## src/rtl/jt900h_intctl.sv

```systemverilog
// Memory-mapped interrupt source for the jt900h bus: programmable countdown that raises
// irq with a level/vector, with status readback, auto-reload, ack counting and overrun.
module jt900h_intctl #(
  parameter logic [22:0] BASE  = 23'h7ff8,
  parameter logic [2:0]  VBASE = 3'd1
) (
  input  logic        clk,
  input  logic        rst,
  input  logic        cen,
  input  logic [23:1] addr,
  input  logic [15:0] din,
  input  logic [1:0]  we,
  input  logic        rd,
  output logic [15:0] dout,
  output logic        irq,
  input  logic        irq_ack,
  output logic [2:0]  int_lvl,
  output logic [7:0]  int_addr
);

  typedef enum logic [1:0] {
    IDLE  = 2'd0,
    COUNT = 2'd1,
    PEND  = 2'd2
  } state_t;

  state_t      state_reg, state_next;
  logic [7:0]  dly_reg, dly_next;
  logic        auto_reg, auto_next;
  logic [2:0]  lvl_reg, lvl_next;
  logic [7:0]  cnt_reg, cnt_next;
  logic        irq_reg, irq_next;
  logic [2:0]  int_lvl_reg, int_lvl_next;
  logic        ovr_reg, ovr_next;
  logic [7:0]  acks_reg, acks_next;

  logic        sel;
  logic [1:0]  idx;
  logic        wr_ctrl_hi, wr_ctrl_lo, wr_stat, wr_acks;
  logic        armed;
  logic [7:0]  acks_inc;

  assign sel   = (addr[23:3] == BASE[22:2]);
  assign idx   = addr[2:1];
  assign armed = (state_reg == COUNT);

  assign wr_ctrl_hi = sel && (idx == 2'd0) && we[1];
  assign wr_ctrl_lo = sel && (idx == 2'd0) && we[0];
  assign wr_stat    = sel && (idx == 2'd1) && (we != 2'b00);
  assign wr_acks    = sel && (idx == 2'd2) && (we != 2'b00);

  assign acks_inc = (acks_reg == 8'hff) ? acks_reg : acks_reg + 8'd1;

  always_comb begin
    state_next   = state_reg;
    dly_next     = dly_reg;
    auto_next    = auto_reg;
    lvl_next     = lvl_reg;
    cnt_next     = cnt_reg;
    irq_next     = irq_reg;
    int_lvl_next = int_lvl_reg;
    ovr_next     = ovr_reg;
    acks_next    = acks_reg;

    case (state_reg)
      COUNT: begin
        if (cnt_reg != 8'd0) begin
          cnt_next = cnt_reg - 8'd1;
        end else begin
          irq_next     = 1'b1;
          state_next   = PEND;
          int_lvl_next = lvl_reg;
          // Reload so the shadow countdown can detect a missed period while pending.
          if (auto_reg) cnt_next = dly_reg;
        end
      end
      PEND: begin
        if (irq_ack) begin
          irq_next  = 1'b0;
          acks_next = acks_inc;
          if (auto_reg) begin
            cnt_next   = dly_reg;
            state_next = COUNT;
          end else begin
            state_next = IDLE;
          end
        end else if (auto_reg) begin
          if (cnt_reg != 8'd0) begin
            cnt_next = cnt_reg - 8'd1;
          end else begin
            ovr_next = 1'b1;
            cnt_next = dly_reg;
          end
        end
      end
      default: ;
    endcase

    // Bus writes override the sequencer; an ack in the same cycle is still counted above.
    if (wr_ctrl_hi) dly_next = din[15:8];
    if (wr_ctrl_lo) begin
      auto_next  = din[7];
      lvl_next   = din[2:0];
      cnt_next   = we[1] ? din[15:8] : dly_reg;
      irq_next   = 1'b0;
      state_next = (din[2:0] != 3'd0) ? COUNT : IDLE;
    end
    if (wr_stat) ovr_next = 1'b0;
    if (wr_acks) acks_next = 8'd0;
  end

  always_ff @(posedge clk or posedge rst) begin
    if (rst) begin
      state_reg   <= IDLE;
      dly_reg     <= 8'd0;
      auto_reg    <= 1'b0;
      lvl_reg     <= 3'd0;
      cnt_reg     <= 8'd0;
      irq_reg     <= 1'b0;
      int_lvl_reg <= 3'd0;
      ovr_reg     <= 1'b0;
      acks_reg    <= 8'd0;
    end else if (cen) begin
      state_reg   <= state_next;
      dly_reg     <= dly_next;
      auto_reg    <= auto_next;
      lvl_reg     <= lvl_next;
      cnt_reg     <= cnt_next;
      irq_reg     <= irq_next;
      int_lvl_reg <= int_lvl_next;
      ovr_reg     <= ovr_next;
      acks_reg    <= acks_next;
    end
  end

  always_comb begin
    dout = 16'd0;
    if (sel && rd) begin
      case (idx)
        2'd0:    dout = {dly_reg, auto_reg, 4'd0, lvl_reg};
        2'd1:    dout = {ovr_reg, irq_reg, armed, 5'd0, cnt_reg};
        2'd2:    dout = {8'd0, acks_reg};
        default: dout = 16'd0;
      endcase
    end
  end

  assign irq      = irq_reg;
  assign int_lvl  = int_lvl_reg;
  assign int_addr = {VBASE, int_lvl_reg, 2'b00};

endmodule

```

## config.mk

```make
export PLATFORM = ihp-sg13g2
export DESIGN_NAME = jt900h_intctl
export DESIGN_NICKNAME = d
export VERILOG_FILES = /design/src/rtl/jt900h_intctl.sv
export SDC_FILE = /design/constraint.sdc
export NUM_CORES = 1
export LEC_CHECK = 0
export ABC_CLOCK_PERIOD_IN_PS = 3100
export BUFFER_PORTS_ARGS = -buffer_cell sg13g2_buf_2
export CAP_MARGIN = 10
export CORE_MARGIN = 30
export CORE_UTILIZATION = 59
export DETAILED_ROUTE_END_ITERATION = 8
export PLACE_DENSITY = 0.95
export SETUP_SLACK_MARGIN = 0.1
export SYNTH_ARGS = -nofsm -noshare
export SYNTH_HDL_FRONTEND = slang
export SYNTH_SLANG_ARGS = --single-unit
```

## constraint.sdc

```tcl
create_clock -name clk -period 3.1 [get_ports clk]
set_clock_uncertainty 0.2 [all_clocks]
set_input_delay 0.62 -clock clk [delete_from_list [all_inputs] [get_ports clk]]
set_output_delay 0.62 -clock clk [all_outputs]
set_load 0.005 [all_outputs]
```

After elaboration in Yosys (flattened, before gate mapping)
Cells that the tools add are included.

Bits of input ports: 46. Logic and storage cells: 76. Output and inout port bits: 28. Register bits after elaboration: 35.

Eq/ne operators: 12. Reductions and logical operators: 24. Add/subtract/negate cells: 2. Bitwise operators: 1. Mux-type cells: 28.

Operators by type and width (count): 8-bit two-way mux (11); 16-bit case mux with 3 select lines (1); 21-bit by 13-bit == test with 1-bit output (second input constant) (1); 16-bit two-way mux (1); 8-bit case mux with 2 select lines (1); 2-bit nonzero test (5); 1-bit two-way mux (9); 8-bit by 1-bit adder with 8-bit output (second input constant) (1); 8-bit == test (second input constant) (1); 1-bit logical AND (8); 4-bit AND reduction (2); 8-bit nonzero test (1); 8-bit by 1-bit subtractor with 8-bit output (second input constant) (1); 2-bit two-way mux (3); 3-bit != test (second input constant) (2); 3-bit AND reduction (2); 3-bit nonzero test (2); 5-bit AND reduction (1); 2-bit by 1-bit == test with 1-bit output (second input constant) (2); 2-bit == test (second input constant) (2); 2-bit != test (second input constant) (2); 4-bit != test (second input constant) (1); 2-bit case mux with 2 select lines (1); 2-bit AND reduction (2); other kinds (4) (4).

Longest topological paths before layout
Gate-level depths: netlist (run 1).

Word-level depth: 6. Gate-level depth with buffers: 8. Gate-level depth less buffers: 6.

Worst setup path after synthesis (run 1)
OpenSTA, ideal clock, no wires.

Path type: input -> output. From: input port addr[17] in the netlist's numbering. To: output port dout[10]. Path buffers: 0. Cell stages on the path: 6. Slack: 0.770 ns. Required time: 2.280 ns. Arrival: 1.510 ns. Cell sequence: nand2b_1 -> or4_1 -> nor4_1 -> nand2_1 -> nor3_1 -> and2_1.

Longest elaborated chain between the ends: 3.

RTL lines: start, declared (line 10) `input logic [23:1] addr,`; 21-bit by 13-bit == test with 1-bit output (line 43) `assign sel = (addr[23:3] == BASE[22:2]);`; 1-bit logical AND (line 138) `if (sel && rd) begin`; 16-bit two-way mux (line 138); end, declared (line 14) `output logic [15:0] dout,`.

Every way passes these cells.

Worst setup path in the final report (run 1)
From: input port addr[18] in the netlist's numbering. To: output port dout[10].

The elaborated chain is that of the path after synthesis.

==> results of run 1 <==
[worst paths after layout]
path                             from  depth (start not counted)            to
setup reg to reg           cnt_reg[1]                          6    cnt_reg[3]
hold reg to reg               ovr_reg                          2       ovr_reg
hold / removal                ovr_reg                          2       ovr_reg
setup / recovery             addr[18]                          9      dout[10]
max in group asynchronous         rst                          4  state_reg[1]
min in group asynchronous         rst                          2   acks_reg[4]
[tightest hold or removal path: stages, from the launching register on]
cell	delay, ps
dfrbpq_1	170
inv_1	40
a22oi_1	70
[cell usage in the layout, fill, tap and decap left out, types with 2 or more instances in the layout]
cell type  netlist  layout
nand2b_1         8       8
or2_1            3       3
nor2b_1          7       7
mux2_1          24      24
a221oi_1         2       2
dfrbpq_1        34      34
and2_1          17      17
buf_1           20      22
nand2_1         31      31
nor4_2           4       4
nand3b_1         2       2
inv_1           18      24
or4_1            3       3
nand3_1         15      15
a22oi_1         17      17
tielo            1       4
nor4_1           6       6
a21oi_1         20      20
and3_1           2       2
nor2_1          25      25
nand4_1          6       6
buf_4            2       9
xnor2_1          2       2
nor3_1          16      16
buf_2            2      64
a21o_1           8       8
o21ai_1         33      33
[metal layers]
metal	global-route usage (%)	wire length [um]
Metal2	16.8	5410
Metal3	11.7	5380
Metal4	0.247	857
Metal5	0	11
[report_power, final]
group | switching [mW] | internal (mW) | total (mW)
logic | 0.0304 | 0.0235 | 0.0540
clock network | 0.114 | 0.112 | 0.226
registers | 0.000000597 | 0.576 | 0.576
total | 0.144 | 0.712 | 0.856
[logic make-up after synthesis]
family / after synthesis / share of synthesized area, %
buffers and inverters: 44 / 7.25
XOR/XNOR: 2 / 0.624
multiplexers: 25 / 9.79
AO/OA/AOI/OAI: 80 / 17.1
flip-flops: 34 / 35.8
AND/OR/NAND/NOR: 148 / 29.1
other: 2 / 0.312
[metrics by stage]
stage,power (mW),worst slack [ps]
2_1_floorplan,0.608,770
3_3_place_gp,0.634,444
3_5_place_dp,0.636,410
4_1_cts,0.859,414
5_1_grt,0.880,322
6_report,0.856,407
[area by class of cell]
cell class | instances | area (um2) | share of cell area, %
inverters | 18 | 98.0 | 1.83
clock inverters | 6 | 32.7 | 0.612
repair buffers | 86 | 740 | 13.9
multi-input cells | 255 | 2640 | 49.4
tie cells | 5 | 36.3 | 0.680
clock buffers | 9 | 131 | 2.45
flip-flops and latches | 34 | 1670 | 31.2
==> key figures, run 1 <==
Worst setup path
  • Worst-path maximum fanout: 5
  • Biggest cell delay along the critical path: 210 ps
  • Number of buffers and inverters on the critical path: 3
  • Critical path's top delay family: simple AND/OR/NAND/NOR gates
  • Setup slack on the worst flop-to-flop path: 1030 ps
  • Kind of launch point of the worst setup path: primary input
  • Endpoint required time on the critical path: around 2300 ps
  • Critical-path cell with the highest stage delay: nor4_1
  • Cell occurring most often along the worst timing path: buf_2
  • Path type of the worst setup path: primary input to output pin
  • Arrival time of data at the critical path endpoint: around 1900 ps
  • Crit-path cells: buf_2 > nand2b_1 > or4_1 > nor4_1 > nand2_1 > nor3_1 > buf_1 > and2_1 > buf_2
  • Endpoint type of the worst setup path: output pin

Die
  • Effective utilization at floorplan: 60.6%
  • Core Rows: 23
  • Number of tap cells inserted: 0
  • Core Area: 7680 um2
  • Number of primary I/O pins: between 70 and 80
  • Floorplan die area: 22,100 um2
  • Y dimension of the die: 149 um
  • Floorplan die width: ~150 um

Cells and area
  • Net count reported at finish: 455
  • Ratio of cells with drive above 1 in the final layout: 19.1%
  • Antenna diode count: 0
  • Layout-stage area growth over the synthesis result: 14.7%
  • Post-route insts no fill: 413
  • Share of the core filled with cells in the final layout: between 60% and 70%
  • Number of filler cells placed in the layout: 382
  • Final Cell Area: between 5000 and 6000 um2

Power and ir drop
  • Worst VDD drop: ~0.0014 V
  • Cell Pwr Density: between 150 and 200 nW/um2
  • Leakage power: ~170 nW

Synthesis
  • Number of different library cells in the post-synthesis netlist: 33
  • Post-synthesis instance area: 4650 um2
  • Number of flip-flops and latches in the synthesized netlist: 34
  • Warning count from the yosys run: 1
  • Most frequent cell after synthesis: dfrbpq_1
  • Area contributors post-synth: dfrbpq_1 36%, mux2_1 9.4%, o21ai_1 6.4%
  • Top cell types by occurrence after synthesis: 34 x dfrbpq_1, 33 x o21ai_1, 31 x nand2_1, 25 x nor2_1, 24 x mux2_1
  • Cells after Synth: 335
  • Biggest area consumer among synthesized cells: dfrbpq_1
  • Fraction of post-synthesis cell area in the top cell type by area: ~36%
  • Most frequently used flop master after synthesis: dfrbpq_1
  • Sequential cell area fraction in the yosys report: 35.8%
  • Mean instance size in the synthesized netlist: between 10 and 15 um2

CTS
  • Level count of the clock H-tree: 3
  • Number of resized instances in the post-cts repair step: 0
  • Post-CTS repair timing setup buffer count: 0
  • Root buffer selected by CTS: buf_4
  • Cts bufs inserted: 9
  • Longest Clk Path Bufs: 2
  • Clock net sink count: 34
  • Worst-Skew Late Latency: 230 ps
  • Hold buffer count at CTS: 0
  • CTS tree: built
  • Register clock-pin slew on the reported worst setup and hold paths: 40 ps

Routing
  • Via density per instance: 6.70
  • Post-route DRC violation count: 0
  • Total number of vias: 2,767
  • Total routed wirelength: 11.7 mm
  • Iteration-0 DRC Markers: 272
  • Average wire per standard cell: 28.2 um
  • Detailed-router iteration count before antenna repair: 5
  • Detail Route Antenna Nets: 0

Run
  • Max Cap Violations: 0

Status
  • Outcome: finished clean

GRT
  • Global-route congestion overflow total: 0
  • Combined global-route utilization of all metal layers: 7.04%
  • First-pass GRT wire length: 17.4 mm
  • Number of global-route vias before repair: about 2,700
  • Largest net degree at the start of global routing: 9
  • Antenna violations before repair: 0

Timing
  • Share of the cycle needed by the critical path after routing: roughly 87%
  • Transition time at the pin with the least slew margin: about 500 ps
  • Hold Fails Final Rpt: 0
  • RSZ-0062 raised after global routing: false
  • Peak Freq: between 300 and 400 MHz
  • Sum Neg Setup Slack: 0 ps
  • Worst-case hold slack: between 100 and 150 ps
  • Final min period: 2690 ps
  • Number of slew-limit violations in the final report: 0
  • Final-report setup violation count: 0
  • Relative max-transition margin: approximately 81%
  • Pins over their fanout limit: 0

Placement
  • Placed Instance Area: around 5200 um2
  • Cell Count Post-Placement: 398
  • Half-perimeter wire length after placement: 9.51 mm
  • PortBufs: 64
  • Gpl congestion: 0.600

Hold path
  • Worst hold path class: flop to flop
No activity file was read; power rests on OpenSTA's default activity.
==> run 2, diff against run 1 <==
Settings changed: CORE_ASPECT_RATIO from default to 1.25.
==> run 2 against run 1 <==
  * Combinational power is 1% higher
  * Register-to-register slack improved by 170 ps
  * Wire length grew 2.4%
  * First-iteration DRC count fell by 2.6%
  * Power is 0.13% higher
  * Sequential share of layout area is essentially flat
  * Worst hold slack improved by 6.2 ps
  * Cell count increased by 0.24%
  * Count of clock-buffer cells in the layout unchanged
  * Sequential power about the same
  * Critical path type unchanged
  * Largest cell class unchanged
==> key figures, run 2 (synthesis gave the netlist of run 1 again) <==
GRT
  • First-pass GRT wire length: 17.9 mm (was 17.4 mm)
  • Antenna violations before repair: 0 (unchanged)
  • Largest net degree at the start of global routing: 9 (unchanged)
  • Number of global-route vias before repair: 2,591 (was 2,652)
  • Combined global-route utilization of all metal layers: 7.16% (was 7.04%)
  • Global-route congestion overflow total: 0 (unchanged)

CTS
  • Hold buffer count at CTS: 0 (unchanged)
  • CTS tree: built (unchanged)
  • Root buffer selected by CTS: buf_4 (unchanged)
  • Worst-Skew Late Latency: 230 ps (about the same)
  • Longest Clk Path Bufs: 2 (unchanged)
  • Number of resized instances in the post-cts repair step: 0 (unchanged)
  • Post-CTS repair timing setup buffer count: 0 (unchanged)
  • Cts bufs inserted: 9 (unchanged)
  • Register clock-pin slew on the reported worst setup and hold paths: 40 ps (about the same)
  • Clock net sink count: 34 (unchanged)
  • Level count of the clock H-tree: 3 (unchanged)

Cells and area
  • Layout-stage area growth over the synthesis result: 14.9% (was 14.7%)
  • Share of the core filled with cells in the final layout: 68.7% (was 69.5%)
  • Commonest cells after routing, fill and taps aside: 64 x buf_2, 34 x dfrbpq_1, 33 x o21ai_1 (unchanged)
  • Antenna diode count: 0 (unchanged)
  • Net count reported at finish: 456 (was 455)
  • Ratio of cells with drive above 1 in the final layout: 19.1% (about the same)
  • Number of filler cells placed in the layout: 391 (was 382)
  • Leading cell type in the layout, fill and taps excluded: buf_2 (unchanged)

Routing
  • Average wire per standard cell: 28.8 um (was 28.2 um)
  • Post-route DRC violation count: 0 (unchanged)
  • Iteration-0 DRC Markers: 265 (was 272)
  • Total number of vias: 2,833 (was 2,767)
  • Via density per instance: 6.84 (was 6.70)
  • Detailed-router iteration count before antenna repair: 4 (was 5)
  • Detail Route Antenna Nets: 0 (unchanged)
  • Total routed wirelength: 11.9 mm (was 11.7 mm)

Run
  • Max Cap Violations: 0 (unchanged)

Status
  • Outcome: finished clean (unchanged)

Timing
  • Share of the cycle needed by the critical path after routing: 88.4% (was 86.9%)
  • Transition time at the pin with the least slew margin: 388 ps (was 487 ps)
  • Final min period: 2740 ps (was 2690 ps)
  • Sum Neg Setup Slack: 0 ps (unchanged)
  • Hold Fails Final Rpt: 0 (unchanged)
  • Number of slew-limit violations in the final report: 0 (unchanged)
  • Pins over their fanout limit: 0 (unchanged)
  • Final-report setup violation count: 0 (unchanged)
  • Peak Freq: 365 MHz (was 371 MHz)
  • Relative max-transition margin: 84.5% (was 80.6%)
  • RSZ-0062 raised after global routing: false (unchanged)

Die
  • Number of primary I/O pins: 74 (unchanged)
  • Floorplan die width: 139 um (was 149 um)
  • Core Area: 7780 um2 (was 7680 um2)
  • Effective utilization at floorplan: 59.8% (was 60.6%)
  • Floorplan die area: 22,200 um2 (was 22,100 um2)
  • Number of tap cells inserted: 0 (unchanged)
  • Core Rows: 26 (was 23)
  • Y dimension of the die: 159 um (was 149 um)

Worst setup path
  • Worst-path maximum fanout: 5 (unchanged)
  • Arrival time of data at the critical path endpoint: 1920 ps (was 1870 ps)
  • Path type of the worst setup path: primary input to output pin (unchanged)
  • End of the worst register-to-register path: cnt_reg[2] (was cnt_reg[3])
  • Endpoint type of the worst setup path: output pin (unchanged)
  • R2R Path Start: cnt_reg[1] (unchanged)
  • Cell depth of the worst flop-to-flop path: 6 (unchanged)
  • Setup slack on the worst flop-to-flop path: 1200 ps (was 1030 ps)
  • Endpoint required time on the critical path: 2280 ps (about the same)
  • Kind of launch point of the worst setup path: primary input (unchanged)

Hold path
  • Worst Min Path Start: acks_reg[4] (was ovr_reg)
  • End point of the worst hold path: acks_reg[4] (was ovr_reg)
  • Cells on Worst Hold Path: 2 (unchanged)
  • Worst hold path class: flop to flop (unchanged)

Placement
  • PortBufs: 64 (unchanged)
  • Half-perimeter wire length after placement: 9.74 mm (was 9.51 mm)
  • Gpl congestion: 0.513 (was 0.600)

Power and ir drop
  • Worst VDD drop: 0.00137 V (was 0.00143 V)
  • Leakage power: 180 nW (was 174 nW)
  • Cell Pwr Density: 160 nW/um2 (about the same)
-- run 2: cell types whose count changed in the layout (fill, tap and decap cells not counted), sizes merged --
| cell | change |
|---|---|
| buf | +1 |
-- run 2: worst max path at each step --
stage	from	to	cells after the start
final	addr[17]	dout[12]	9
after global routing	addr[17]	dout[10]	9
after CTS	addr[17]	dout[9]	9
after detailed placement	addr[17]	dout[9]	9
after global placement	addr[17]	dout[9]	9
after floorplan	addr[17]	dout[10]	6
-- run 2: worst max-delay path, cell delays in order --
cell and delay [ps]:
buf_2 60, nand2b_1 100, or4_1 210, nor4_1 240, nand2_1 210, nor3_1 110, buf_1 180, and2_1 120
buf_2 80
-- run 2: metal layers --
layer   track usage [%]  vias up  wire length [um]
Metal4            0.666        8              1110
Metal3             9.65      206              4450
Metal2             19.5     1270              6320
Metal5                0        -                61
Metal1                -     1349                 -
-- run 2: stage by stage --
step | total power, mW | hold WS, ps | instance area (um2) | setup WS, ps | std cells
6_report | 0.857 | 125 | 5350 | 359 | 414
3_5_place_dp | 0.637 | 107 | 5180 | 361 | 399
4_1_cts | 0.861 | 119 | 5350 | 355 | 414
5_1_grt | 0.884 | 151 | 5350 | 245 | 414
2_1_floorplan | 0.608 | 79.7 | 4680 | 770 | 338
3_3_place_gp | 0.634 | 97.3 | 5180 | 413 | 399
-- run 2: area by class of cell --
cell class	count	area, um2	area share, %
Clock buffer	9	131	2.44
Tie cell	5	36.3	0.679
Inverter	18	98.0	1.83
Multi-Input combinational cell	255	2640	49.3
Sequential cell	34	1670	31.2
Timing Repair Buffer	87	748	14.0
Clock inverter	6	32.7	0.611
-- run 2: power by group --
group	internal, mW	switching, mW
Sequential	0.576	0.000000616
Combinational	0.0237	0.0308
Clock	0.112	0.114
Total	0.712	0.145
